**src/rtl/fuzzy_pkg.sv**
```systemverilog
// fuzzy_pkg: shared constants, state types and the sensor clamp helper for
// the fuzzy flood-risk serial front-end (fuzzy_sensor_rx, fuzzy_uart_rx).
package fuzzy_pkg;

    localparam logic [7:0] FRAME_HDR  = 8'hA5;
    localparam logic [7:0] SENSOR_MAX = 8'd100;

    typedef enum logic [1:0] {
        HUNT,
        GET_RAIN,
        GET_SOIL,
        GET_SUM
    } parse_state_t;

    typedef enum logic [2:0] {
        IDLE,
        START,
        DATA,
        STOP,
        WAIT_HIGH
    } uart_state_t;

    // Membership functions expect 0..100.
    function automatic logic [7:0] clamp_sensor(input logic [7:0] v);
        return (v > SENSOR_MAX) ? SENSOR_MAX : v;
    endfunction

endpackage

```
**src/rtl/fuzzy_sensor_rx_if.sv**
```systemverilog
// fuzzy_sensor_rx_if: sensor line and decoded-reading bundle.
//   rx_in         UART serial line, idle high
//   rain_fall     last good rainfall, 0..100
//   soil_moisture last good soil moisture, 0..100
//   sample_valid  one-cycle pulse when both readings update
//   frame_err     one-cycle pulse on stop-bit or checksum error
//   stale         no fresh data
// master: the receiver block; slave: the consumer that drives the line
// and reads the results.
interface fuzzy_sensor_rx_if;
    logic       rx_in;
    logic [7:0] rain_fall;
    logic [7:0] soil_moisture;
    logic       sample_valid;
    logic       frame_err;
    logic       stale;

    modport master (
        input  rx_in,
        output rain_fall, soil_moisture, sample_valid, frame_err, stale
    );

    modport slave (
        output rx_in,
        input  rain_fall, soil_moisture, sample_valid, frame_err, stale
    );
endinterface

```
**src/rtl/fuzzy_uart_rx.sv**
```systemverilog
// fuzzy_uart_rx: 8N1 UART byte receiver with 2-flop synchronizer and
// mid-bit sampling.
//   clk, rst_n  system clock, async active-low reset
//   rx_in       asynchronous serial line, idle high
//   byte_data   received byte, valid while byte_valid is high
//   byte_valid  one-cycle pulse in the mid-stop-bit sample cycle (stop = 1)
//   byte_ferr   one-cycle pulse in the mid-stop-bit sample cycle (stop = 0)
module fuzzy_uart_rx
    import fuzzy_pkg::*;
#(
    parameter int unsigned CLKS_PER_BIT = 104
) (
    input  logic       clk,
    input  logic       rst_n,
    input  logic       rx_in,
    output logic [7:0] byte_data,
    output logic       byte_valid,
    output logic       byte_ferr
);

    localparam int unsigned CW = $clog2(CLKS_PER_BIT);
    localparam logic [CW-1:0] HALF_M1 = CW'(CLKS_PER_BIT / 2 - 1);
    localparam logic [CW-1:0] FULL_M1 = CW'(CLKS_PER_BIT - 1);

    logic rx_meta, rx_sync, rx_prev;

    always_ff @(posedge clk or negedge rst_n) begin
        if (!rst_n) begin
            rx_meta <= 1'b1;
            rx_sync <= 1'b1;
            rx_prev <= 1'b1;
        end else begin
            rx_meta <= rx_in;
            rx_sync <= rx_meta;
            rx_prev <= rx_sync;
        end
    end

    uart_state_t   state_q, state_d;
    logic [CW-1:0] cnt_q, cnt_d;
    logic [2:0]    bit_q, bit_d;
    logic [7:0]    shift_q, shift_d;

    always_ff @(posedge clk or negedge rst_n) begin
        if (!rst_n) begin
            state_q <= IDLE;
            cnt_q   <= '0;
            bit_q   <= '0;
            shift_q <= '0;
        end else begin
            state_q <= state_d;
            cnt_q   <= cnt_d;
            bit_q   <= bit_d;
            shift_q <= shift_d;
        end
    end

    always_comb begin
        state_d    = state_q;
        cnt_d      = cnt_q + 1'b1;
        bit_d      = bit_q;
        shift_d    = shift_q;
        byte_valid = 1'b0;
        byte_ferr  = 1'b0;
        case (state_q)
            IDLE: begin
                cnt_d = '0;
                if (rx_prev && !rx_sync) state_d = START;
            end
            START: begin
                if (cnt_q == HALF_M1) begin
                    cnt_d   = '0;
                    bit_d   = '0;
                    // Glitch rejection: start must still be low at mid-bit.
                    state_d = rx_sync ? IDLE : DATA;
                end
            end
            DATA: begin
                if (cnt_q == FULL_M1) begin
                    cnt_d   = '0;
                    shift_d = {rx_sync, shift_q[7:1]};
                    bit_d   = bit_q + 1'b1;
                    if (bit_q == 3'd7) state_d = STOP;
                end
            end
            STOP: begin
                if (cnt_q == FULL_M1) begin
                    cnt_d = '0;
                    if (rx_sync) begin
                        byte_valid = 1'b1;
                        state_d    = IDLE;
                    end else begin
                        byte_ferr = 1'b1;
                        state_d   = WAIT_HIGH;
                    end
                end
            end
            WAIT_HIGH: begin
                // Line held low (break): re-arm only once it returns high.
                cnt_d = '0;
                if (rx_sync) state_d = IDLE;
            end
            default: begin
                cnt_d   = '0;
                state_d = IDLE;
            end
        endcase
    end

    assign byte_data = shift_q;

endmodule

```
**src/rtl/fuzzy_sensor_rx.sv**
```systemverilog
// fuzzy_sensor_rx: serial sensor front-end for the fuzzy flood-risk
// estimator. Receives A5/rain/soil/checksum frames, validates them and
// presents clamped registered readings with a sample_valid strobe.
//   clk, rst_n  system clock, async active-low reset
//   bus         fuzzy_sensor_rx_if.master (rx_in in; rain_fall,
//               soil_moisture, sample_valid, frame_err, stale out)
// Optional feature macro FUZZY_STALE_TIMEOUT_EN: after TIMEOUT_CYCLES
// without a good frame, stale goes high and both readings are forced to 0.
module fuzzy_sensor_rx
    import fuzzy_pkg::*;
#(
    parameter int unsigned CLKS_PER_BIT   = 104,
    parameter int unsigned TIMEOUT_CYCLES = 1_000_000
) (
    input logic                clk,
    input logic                rst_n,
    fuzzy_sensor_rx_if.master  bus
);

    if (CLKS_PER_BIT < 4) begin : g_bad_cpb
        $error("CLKS_PER_BIT must be at least 4");
    end
    if (TIMEOUT_CYCLES == 0) begin : g_bad_timeout
        $error("TIMEOUT_CYCLES must be non-zero");
    end

    logic [7:0] byte_data;
    logic       byte_valid, byte_ferr;

    fuzzy_uart_rx #(.CLKS_PER_BIT(CLKS_PER_BIT)) u_uart (
        .clk        (clk),
        .rst_n      (rst_n),
        .rx_in      (bus.rx_in),
        .byte_data  (byte_data),
        .byte_valid (byte_valid),
        .byte_ferr  (byte_ferr)
    );

    parse_state_t ps_q, ps_d;
    logic [7:0]   rain_raw_q, rain_raw_d, soil_raw_q, soil_raw_d;
    logic [7:0]   rain_q, rain_d, soil_q, soil_d;
    logic         sv_q, sv_d, fe_q, fe_d;
    logic [7:0]   sum_raw;

    assign sum_raw = rain_raw_q + soil_raw_q;

`ifdef FUZZY_STALE_TIMEOUT_EN
    localparam int unsigned TW = $clog2(TIMEOUT_CYCLES + 1);
    localparam logic [TW-1:0] TO_VAL = TW'(TIMEOUT_CYCLES);

    logic [TW-1:0] timer_q;
    logic          stale_q, stale_d;

    always_ff @(posedge clk or negedge rst_n) begin
        if (!rst_n)                timer_q <= '0;
        else if (sv_d)             timer_q <= '0;
        else if (timer_q != TO_VAL) timer_q <= timer_q + 1'b1;
    end
`endif

    always_comb begin
        ps_d       = ps_q;
        rain_raw_d = rain_raw_q;
        soil_raw_d = soil_raw_q;
        rain_d     = rain_q;
        soil_d     = soil_q;
        sv_d       = 1'b0;
        fe_d       = 1'b0;
`ifdef FUZZY_STALE_TIMEOUT_EN
        stale_d    = stale_q;
`endif
        if (byte_ferr) begin
            fe_d = 1'b1;
            ps_d = HUNT;
        end else if (byte_valid) begin
            case (ps_q)
                HUNT: if (byte_data == FRAME_HDR) ps_d = GET_RAIN;
                GET_RAIN: begin
                    rain_raw_d = byte_data;
                    ps_d       = GET_SOIL;
                end
                GET_SOIL: begin
                    soil_raw_d = byte_data;
                    ps_d       = GET_SUM;
                end
                GET_SUM: begin
                    ps_d = HUNT;
                    if (byte_data == sum_raw) begin
                        rain_d = clamp_sensor(rain_raw_q);
                        soil_d = clamp_sensor(soil_raw_q);
                        sv_d   = 1'b1;
                    end else begin
                        fe_d = 1'b1;
                    end
                end
                default: ps_d = HUNT;
            endcase
        end
`ifdef FUZZY_STALE_TIMEOUT_EN
        if (sv_d) begin
            stale_d = 1'b0;
        end else if (timer_q == TO_VAL) begin
            stale_d = 1'b1;
            rain_d  = '0;
            soil_d  = '0;
        end
`endif
    end

    always_ff @(posedge clk or negedge rst_n) begin
        if (!rst_n) begin
            ps_q       <= HUNT;
            rain_raw_q <= '0;
            soil_raw_q <= '0;
            rain_q     <= '0;
            soil_q     <= '0;
            sv_q       <= 1'b0;
            fe_q       <= 1'b0;
`ifdef FUZZY_STALE_TIMEOUT_EN
            stale_q    <= 1'b1;
`endif
        end else begin
            ps_q       <= ps_d;
            rain_raw_q <= rain_raw_d;
            soil_raw_q <= soil_raw_d;
            rain_q     <= rain_d;
            soil_q     <= soil_d;
            sv_q       <= sv_d;
            fe_q       <= fe_d;
`ifdef FUZZY_STALE_TIMEOUT_EN
            stale_q    <= stale_d;
`endif
        end
    end

    assign bus.rain_fall     = rain_q;
    assign bus.soil_moisture = soil_q;
    assign bus.sample_valid  = sv_q;
    assign bus.frame_err     = fe_q;
`ifdef FUZZY_STALE_TIMEOUT_EN
    assign bus.stale         = stale_q;
`else
    assign bus.stale         = 1'b0;
`endif

endmodule
```
**src/flat_wrapper.sv**
```systemverilog
// flat-port wrapper written by rule: the top's interface ports become plain ports
module fuzzy_sensor_rx_flat import fuzzy_pkg::*;
#(
    parameter int unsigned CLKS_PER_BIT   = 104,
    parameter int unsigned TIMEOUT_CYCLES = 1_000_000
)
  (clk, rst_n, bus_rx_in, bus_rain_fall, bus_soil_moisture, bus_sample_valid, bus_frame_err, bus_stale);
  fuzzy_sensor_rx_if bus_i ();
  input logic clk;
  input logic rst_n;
  input wire logic [$bits(bus_i.rx_in)-1:0] bus_rx_in;
  output wire logic [$bits(bus_i.rain_fall)-1:0] bus_rain_fall;
  output wire logic [$bits(bus_i.soil_moisture)-1:0] bus_soil_moisture;
  output wire logic [$bits(bus_i.sample_valid)-1:0] bus_sample_valid;
  output wire logic [$bits(bus_i.frame_err)-1:0] bus_frame_err;
  output wire logic [$bits(bus_i.stale)-1:0] bus_stale;
  assign bus_i.rx_in = bus_rx_in;
  assign bus_rain_fall = bus_i.rain_fall;
  assign bus_soil_moisture = bus_i.soil_moisture;
  assign bus_sample_valid = bus_i.sample_valid;
  assign bus_frame_err = bus_i.frame_err;
  assign bus_stale = bus_i.stale;
  fuzzy_sensor_rx #(.CLKS_PER_BIT(CLKS_PER_BIT), .TIMEOUT_CYCLES(TIMEOUT_CYCLES)) u_core (.clk(clk), .rst_n(rst_n), .bus(bus_i));
endmodule
```
**config.mk**
```make
export PLATFORM = asap7
export DESIGN_NAME = fuzzy_sensor_rx_flat
export DESIGN_NICKNAME = d
export VERILOG_FILES = /design/src/rtl/fuzzy_pkg.sv /design/src/rtl/fuzzy_sensor_rx_if.sv /design/src/rtl/fuzzy_uart_rx.sv /design/src/rtl/fuzzy_sensor_rx.sv /design/src/flat_wrapper.sv
export SDC_FILE = /design/constraint.sdc
export NUM_CORES = 1
export LEC_CHECK = 0
export BUFFER_PORTS_ARGS = -buffer_cell BUFx3_ASAP7_75t_R
export CAP_MARGIN = 20
export CELL_PAD_IN_SITES_DETAIL_PLACEMENT = 1
export CELL_PAD_IN_SITES_GLOBAL_PLACEMENT = 1
export CORE_AREA = 1 1 10.8 11
export CORNER = TC
export DETAILED_ROUTE_END_ITERATION = 8
export DIE_AREA = 0 0 11.8 12
export HOLD_SLACK_MARGIN = 5.0
export PLACE_DENSITY_LB_ADDON = 0.25
export REMOVE_ABC_BUFFERS = 1
export SKIP_CTS_REPAIR_TIMING = 1
export SLEW_MARGIN = 15
export SYNTH_ARGS = -nofsm -noshare
export SYNTH_HDL_FRONTEND = slang
export SYNTH_SLANG_ARGS = --single-unit
```
**constraint.sdc**
```tcl
# times in ps, capacitances in fF
create_clock -name clk -period 1000 [get_ports clk]
set_input_delay 300 -clock clk [delete_from_list [all_inputs] [get_ports clk]]
set_output_delay 300 -clock clk [all_outputs]
set_load 2 [all_outputs]
```
After elaboration in Yosys (flattened, before gate mapping) --
Index checks and enable logic that the tools add are counted.
Operators by class: add/subtract/negate cells 3, $lt $le $gt $ge 2, equal/unequal tests 19, mux-type cells 35, bitwise gates (word level) 1, reductions and logical operators 14
Operators with widths (number):
- $mux W3 | 9
- $gt A8 B7 Y1 const B | 2
- $mux W8 | 2
- $pmux W3 S5 | 1
- $mux W1 | 14
- $mux W7 | 2
- $pmux W7 S2 | 1
- $ne A2 B2 Y1 const B | 6
- $reduce_and A3 Y1 | 3
- $add A8 B8 Y8 | 1
- $eq A8 B8 Y1 | 1
- $eq A8 B8 Y1 const B | 1
- $mux W2 | 4
- $pmux W2 S4 | 1
- $add A7 B1 Y7 const B | 1
- $eq A7 B6 Y1 const B | 1
- $eq A7 B7 Y1 const B | 1
- $eq A3 B2 Y1 const B | 2
- $eq A3 B3 Y1 const B | 2
- $pmux W3 S2 | 1
- $reduce_and A6 Y1 | 1
- $eq A2 B2 Y1 const B | 2
- $reduce_and A2 Y1 | 2
- $reduce_and A4 Y1 | 1
- 11 further kinds | 12
Storage, ports and cells: bits in registers 60, bits of input ports 3, output and inout port bits 19

Depth between registers and ports, before layout --
Gate-level depths: netlist of run 1.
depth in word-level cells 6, mapped depth 11, mapped depth without buffers 9

By module --
A second synthesis of run 1 with hierarchy kept.
Unflattened totals: cell total of the unflattened synthesis 361, area total of the unflattened synthesis 51.278 µm²
By module, submodules not included:
- fuzzy_sensor_rx | times used 1, cells each 239, area an instance 33.519 µm², seq. area each 12.889 µm²
- fuzzy_uart_rx | times used 1, cells each 122, area an instance 17.758 µm², seq. area each 9.098 µm²

Worst setup path before layout of run 1 --
No wires, ideal clock.
path kind reg2reg, start point register u_core.soil_raw_q[0], end point register u_core.soil_q[1] (netlist: u_core.bus.soil_moisture[1]), library setup time 26.9 ps, arrival time 393.6 ps, data required time 973.1 ps, path slack 579.5 ps, stages on the path, launching flop included 12, period minus slack after synthesis 420.5 ps, path through DFFASRHQNx1 -> BUFx2 -> NOR2x1 -> FAx1 -> MAJx2 -> MAJx2 -> XNOR2x2 -> OR5x1 -> OR5x1 -> BUFx6f -> OR3x1 -> OAI21x1
Between the ends: word-level cells in the longest chain between the ends 3, elaborated cells on any way between the ends 5, those cells by class 1 x add/sub; 1 x order compare; 1 x eq/ne; 1 x mux; 1 x reduce/logical
Ends and longest elaborated chain:
- start, declared | line fuzzy_sensor_rx.sv:40 | logic [7:0] rain_raw_q, rain_raw_d, soil_raw_q, soil_raw_d;
- start signal, assigned | line fuzzy_sensor_rx.sv:125 | soil_raw_q <= soil_raw_d;
- $add A8 B8 Y8 | line fuzzy_sensor_rx.sv:45 | assign sum_raw = rain_raw_q + soil_raw_q;
- $eq A8 B8 Y1 | line fuzzy_sensor_rx.sv:88 | if (byte_data == sum_raw) begin
- $reduce_and A4 Y1 (no source line)
- end signal, assigned | line fuzzy_sensor_rx.sv:127 | soil_q <= soil_d;
- end, declared | line fuzzy_sensor_rx.sv:41 | logic [7:0] rain_q, rain_d, soil_q, soil_d;
Several ways; a longest one is shown, not always the timed one. A chain may end at the register's enable or synchronous reset.

Worst setup path in the final report of run 1 --
start point register u_core.soil_raw_q[0], end point register u_core.rain_q[5] (netlist: u_core.bus.rain_fall[5])
Between the ends: word-level cells in the longest chain between the ends 3
Ends and longest elaborated chain:
- $add A8 B8 Y8 | line fuzzy_sensor_rx.sv:45
- $eq A8 B8 Y1 | line fuzzy_sensor_rx.sv:88
- $reduce_and A4 Y1 (no source line)
- end signal, assigned | line fuzzy_sensor_rx.sv:126 | rain_q <= rain_d;
- end, declared | line fuzzy_sensor_rx.sv:41
No other way between the ends.

==> flow_summary.ini, run 1 <==
[outcome]
status = finished, final reports clean

[final_layout]
layout-drive-gt1-share_pct = 28.4
antennaDiodeCount = 0
final_net_count = 407
fin_util_pct = 57.4
area_growth_pct = 11.8

[timing]
rsz0062_at_grt = no
min_period_over_period_pct = 47.0
maxSlewViolCount = 0
final-hold-violation-count = 0
slew_headroom_pct = 36.4
tightest_slew_ps = 204
fmax_mhz = 2130
min_period_ps = 470
fin_ws_ps = 530
finClkSkew_ps = 7.65
setup_viol = 0
tns_ps = 0

[routing]
routed_wl_um = 873
firstDrtPassIters = 4
ant_nets = 0
drc = 0
vias = 3130
drt_iter0_markers = 99
wl_per_cell_um = 1.82
vias_per_cell = 6.52

[clock_network]
cts-root-buf = BUFx2
h-tree-depth = 3
cts_sinks = 58
clock_latency_ps = 63
numCtsBuffers = 9
cts_tree = done
clk_path_buf_depth = 2
path_clk_slew_ps = 33

[logic_synthesis]
synth_most_common_cell = DFFASRHQNx1
synthAdderAreaFrac_pct = 0.957
ys_ff_latch = 58
ys.flop_type = DFFASRHQNx1
synthDistinctLibCells = 38
synth_top_area_cell = DFFASRHQNx1
syn-cell-area_um2 = 48.8
ys_warn_count = 1
yosysSeqAreaShare_pct = 45.1
synthTopCellsByArea = DFFASRHQNx1 45%, OA21x2 6.5%, NAND2x1 5.0%
synth_compound_area_share_pct = 19.0
ys_top_cells_by_count = 58 x DFFASRHQNx1, 43 x INVx1, 31 x OA21x2
synthXorXnorAreaFrac_pct = 7.23
async_reset_ff_share_pct = 100
syn_area_per_cell_um2 = 0.145
synth-simple-area-share_pct = 20.0
netlist.area_leader.share_pct = 45.1
syn_inst = 337
synth_comb_area_leader = simple AND/OR/NAND/NOR gates

[power_and_ir_drop]
p_clk_share_pct = 36.4
peakVddDrop_mv = 0.849
powerDensity_nw_per_um2 = 2110
power.leakage_nw = 43.2
power_switching_share_pct = 38.8
seq_power_share_pct = 41.2
switching_power_uw = 44.6
internal-power_uw = 70.3
p_comb_share_pct = 22.5

[critical_path]
end_kind = register
critical_path_class = reg2reg
required_ps = 1042
cp.arrival_ps = 512
path_max_fanout = 15
crit_path_start_kind = register

[global_routing]
grt_usage_pct = 7.91
overflow = 0
grt_pass1_vias = 2988
grt_max_degree = 59
grt_pass1_wl_um = 1450

[placement]
dpl.hpwl_um = 662
place_congestion = 0.555
portBuffers = 18
pre_cts_slack_ps = 540

[floorplanning]
die_h_um = 12
initial_core_util_pct = 51.3
dieArea_um2 = 142
io_pins = 22
die_x_um = 11.8
coreArea_um2 = 95.0
fp-row-count = 36

[job]
max_cap_violations = 0

[min_path]
hold_class = reg2reg
## layout make-up
type                       instances  area, um2
clock buffer                      12      0.977
clock inverter                     4      0.321
fill                             680       40.5
inverter                          43       1.88
multi-input combinational        212       23.0
sequential                        58       22.0
tap                               72       2.10
tie                               61       2.67
timing repair buffer              18       1.57
## placed cells by master, fill, tap and decap left out, types with 5 or more instances in the layout
master,netlist,layout
AND2x2,11,11
OR3x1,24,24
BUFx2,16,11
OR5x1,6,6
XNOR2x2,15,15
NOR2x1,11,11
DFFASRHQNx1,58,58
AND3x1,13,13
AO21x1,11,11
XOR2x2,7,7
BUFx3,4,18
TIEHIx1,1,58
AOI21x1,5,5
NAND2x1,28,28
OA21x2,31,31
OAI21x1,14,14
INVx1,43,43
## state kept, by name, summed over array words and instances (netlist names)
signal                    count
u_core.soil_raw_q             8
u_core.bus.frame_err          1
u_core.rain_raw_q             8
u_core.ps_q                   2
u_core.u_uart.rx_prev         1
u_core.bus.sample_valid       1
u_core.bus.rain_fall          7
u_core.u_uart.byte_data       8
u_core.u_uart.state_q         3
u_core.u_uart.bit_q           3
u_core.u_uart.cnt_q           7
u_core.u_uart.rx_meta         1
u_core.u_uart.rx_sync         1
u_core.bus.soil_moisture      7
## final timing paths
| kind | cells past startpoint | end | start | slack [ps] |
|---|---|---|---|---|
| setup / recovery | 9 | u_core.bus.rain_fall[5] | u_core.soil_raw_q[0] | 530 |
| setup reg to reg | 9 | u_core.bus.rain_fall[5] | u_core.soil_raw_q[0] | 530 |
| hold reg to reg | 1 | u_core.u_uart.rx_sync | u_core.u_uart.rx_meta | 39 |
| min in group asynchronous | 1 | u_core.rain_raw_q[3] | rst_n | 253 |
| hold / removal | 1 | u_core.u_uart.rx_sync | u_core.u_uart.rx_meta | 39 |
| max in group asynchronous | 1 | u_core.u_uart.rx_meta | rst_n | 655 |
## layer usage
layer  global-route usage [%]  routed length (um)  up-vias
M5                       2.40                  18        0
M2                       19.4                 365     1787
M4                       1.92                  56       21
M7                          0                   0        -
M1                          -                   -     1196
M6                          0                   0        0
M3                       15.2                 432      126
## cell families (layout without fill, tap and decap cells)
family / count (synthesis) / count (layout)
DFF: 58 / 58
adders and majority gates: 3 / 3
other: 2 / 61
and+or+nand+nor: 107 / 107
AOI/OAI and AO/OA: 80 / 80
xor gates and xnor gates: 22 / 22
buffers and inverters: 65 / 77
## metrics by stage
step	power, mW	hold WS, ps	std cells	area, um2
final	0.115	38.8	480	54.5
after global routing	0.120	40.6	480	54.5
after CTS	0.116	39.7	480	54.5
after detailed placement	0.0745	47.9	464	53.2
after global placement	0.0740	46.8	464	53.2
after floorplan	0.0703	46.6	374	49.6
## critical path, cell delays in order (launching register included)
cell	delay [ps]
DFFASRHQNx1	87
NOR2x1	28
FAx1	36
MAJx2	36
MAJx2	25
XNOR2x2	34
OR5x1	48
OR5x1	49
NOR2x1	63
OA21x2	41
## power groups by stage
stage	logic, mW	registers [mW]	clock network (mW)
floorplan	0.0221	0.0482	0
global placement	0.0253	0.0487	0
detailed placement	0.0257	0.0488	0
CTS	0.0257	0.0474	0.0425
global route	0.0276	0.0476	0.0449
finish	0.0258	0.0473	0.0418
(Power assumes the default switching activity.)
==> inputs of run 2 (changes only) <==
- CORE_AREA: 1 1 10.8 11 -> 1 1 11.6 11.8
- DIE_AREA: 0 0 11.8 12 -> 0 0 12.6 12.8
- clock period: 1000 -> 410 ps (I/O delays scaled with it)
==> flow_summary.ini, run 2 (synthesized netlist as in run 1, its figures left out) <==
[floorplanning]
fp-row-count = 39
die_h_um = 12.8
initial_core_util_pct = 44.0
io_pins = 22
coreArea_um2 = 111
die_x_um = 12.6
dieArea_um2 = 161

[routing]
firstDrtPassIters = 4
vias = 3298
routed_wl_um = 953
drc = 0
wl_per_cell_um = 1.87
drt_iter0_markers = 69
vias_per_cell = 6.48
ant_nets = 0

[critical_path]
path_max_fanout = 7
cp.arrival_ps = 444
startpoint = u_core.rain_raw_q[0]
critical_path_class = reg2reg
required_ps = 453
crit_path_start_kind = register
r2r_start = u_core.rain_raw_q[0]
end_kind = register

[final_layout]
final_net_count = 430
layout-drive-gt1-share_pct = 32.7
fin_util_pct = 51.5
area_growth_pct = 17.1
layout_common_cells = 58 x DFFASRHQNx1, 58 x TIEHIx1, 41 x INVx1
antennaDiodeCount = 0

[power_and_ir_drop]
powerDensity_nw_per_um2 = 5250
power.leakage_nw = 48.6
peakVddDrop_mv = 2.84
power_uw = 300

[min_path]
hp-start = u_core.u_uart.rx_meta
hold_class = reg2reg

[global_routing]
grt_max_degree = 41
grt_usage_pct = 7.48
grt_pass1_vias = 3116
overflow = 0
grt_pass1_wl_um = 1550

[placement]
portBuffers = 18
place_congestion = 0.563
dpl.hpwl_um = 710

[timing]
final-hold-violation-count = 0
finClkSkew_ps = 6.77
min_period_ps = 401
slew_headroom_pct = 56.5
min_period_over_period_pct = 97.9
tightest_slew_ps = 139
setup_viol = 0
fmax_mhz = 2490
maxSlewViolCount = 0

[clock_network]
numCtsBuffers = 9
cts-root-buf = BUFx2
clk_path_buf_depth = 2
cts_tree = done
path_clk_slew_ps = 32
cts_sinks = 58
h-tree-depth = 3
clock_latency_ps = 64

[outcome]
status = finished, final reports clean

[job]
max_cap_violations = 0
-- run 2: cell count changes in the layout (fill, tap and decap cells not counted) --
cell    change
INVx3       -1
INVx6       +1
BUFx6f      +2
BUFx2       -1
INVx5       -1
BUFx8       +2
INVx1       -2
INVx2       +2
BUFx3      +21
-- run 2: final cells by class --
type,count,area [um2]
Tie cell,61,2.67
Clock buffer,13,1.25
Fill cell,755,53.8
Timing Repair Buffer,41,3.70
Sequential cell,58,22.0
Inverter,43,1.91
Clock inverter,3,0.262
Multi-Input combinational cell,212,23.0
Tap cell,78,2.27
-- run 2: final timing paths --
| path | endpoint | slack [ps] | cells after the start |
|---|---|---|---|
| hold / removal | u_core.u_uart.rx_sync | 46 | 1 |
| setup / recovery | u_core.bus.soil_moisture[1] | 9 | 10 |
| min in group asynchronous | u_core.u_uart.byte_data[4] | 71 | 1 |
| setup reg to reg | u_core.bus.soil_moisture[1] | 9 | 10 |
| hold reg to reg | u_core.u_uart.rx_sync | 46 | 1 |
| max in group asynchronous | u_core.bus.soil_moisture[4] | 247 | 2 |
-- run 2: critical path, stage by stage, from the launching register on --
cell and delay [ps]:
DFFASRHQNx1 67, NOR2x1 21, FAx1 35, MAJx2 39, MAJx2 25, XNOR2x2 34
OR5x1 41, OR5x1 48, BUFx3 29, OR3x1 32, OAI21x1 9
-- run 2: layer usage --
layer	share of wire, %	routed length, um	vias to the layer above	global-route usage (%)
M7	0	0	-	0
M6	0	0	0	0
M5	1.4	13	0	1.63
M4	6.9	66	14	2.26
M3	50	476	141	14.7
M2	42	398	1901	18.0
M1	-	-	1242	-
-- run 2: per-stage QoR --
stage / worst slack [ps] / hold WS [ps] / cells / TNS (ps) / instance area [um2]
floorplan: -26.3 / 46.6 / 374 / -271 / 49.6
global placement: 16.9 / 48.3 / 490 / 0 / 55.3
detailed placement: 9.89 / 48.4 / 490 / 0 / 55.3
CTS: 6.30 / 46.8 / 506 / 0 / 56.8
global route: -2.39 / 44.7 / 509 / -5.53 / 57.1
finish: 8.69 / 46.1 / 509 / 0 / 57.1
-- run 2: report_power, final --
part           internal, mW  total [mW]  leakage (nW)  switching (mW)
combinational        0.0293      0.0699          38.6          0.0406
sequential            0.106       0.113          8.33         0.00672
clock                0.0523       0.117          1.71          0.0649
total                 0.188       0.300          48.6           0.112
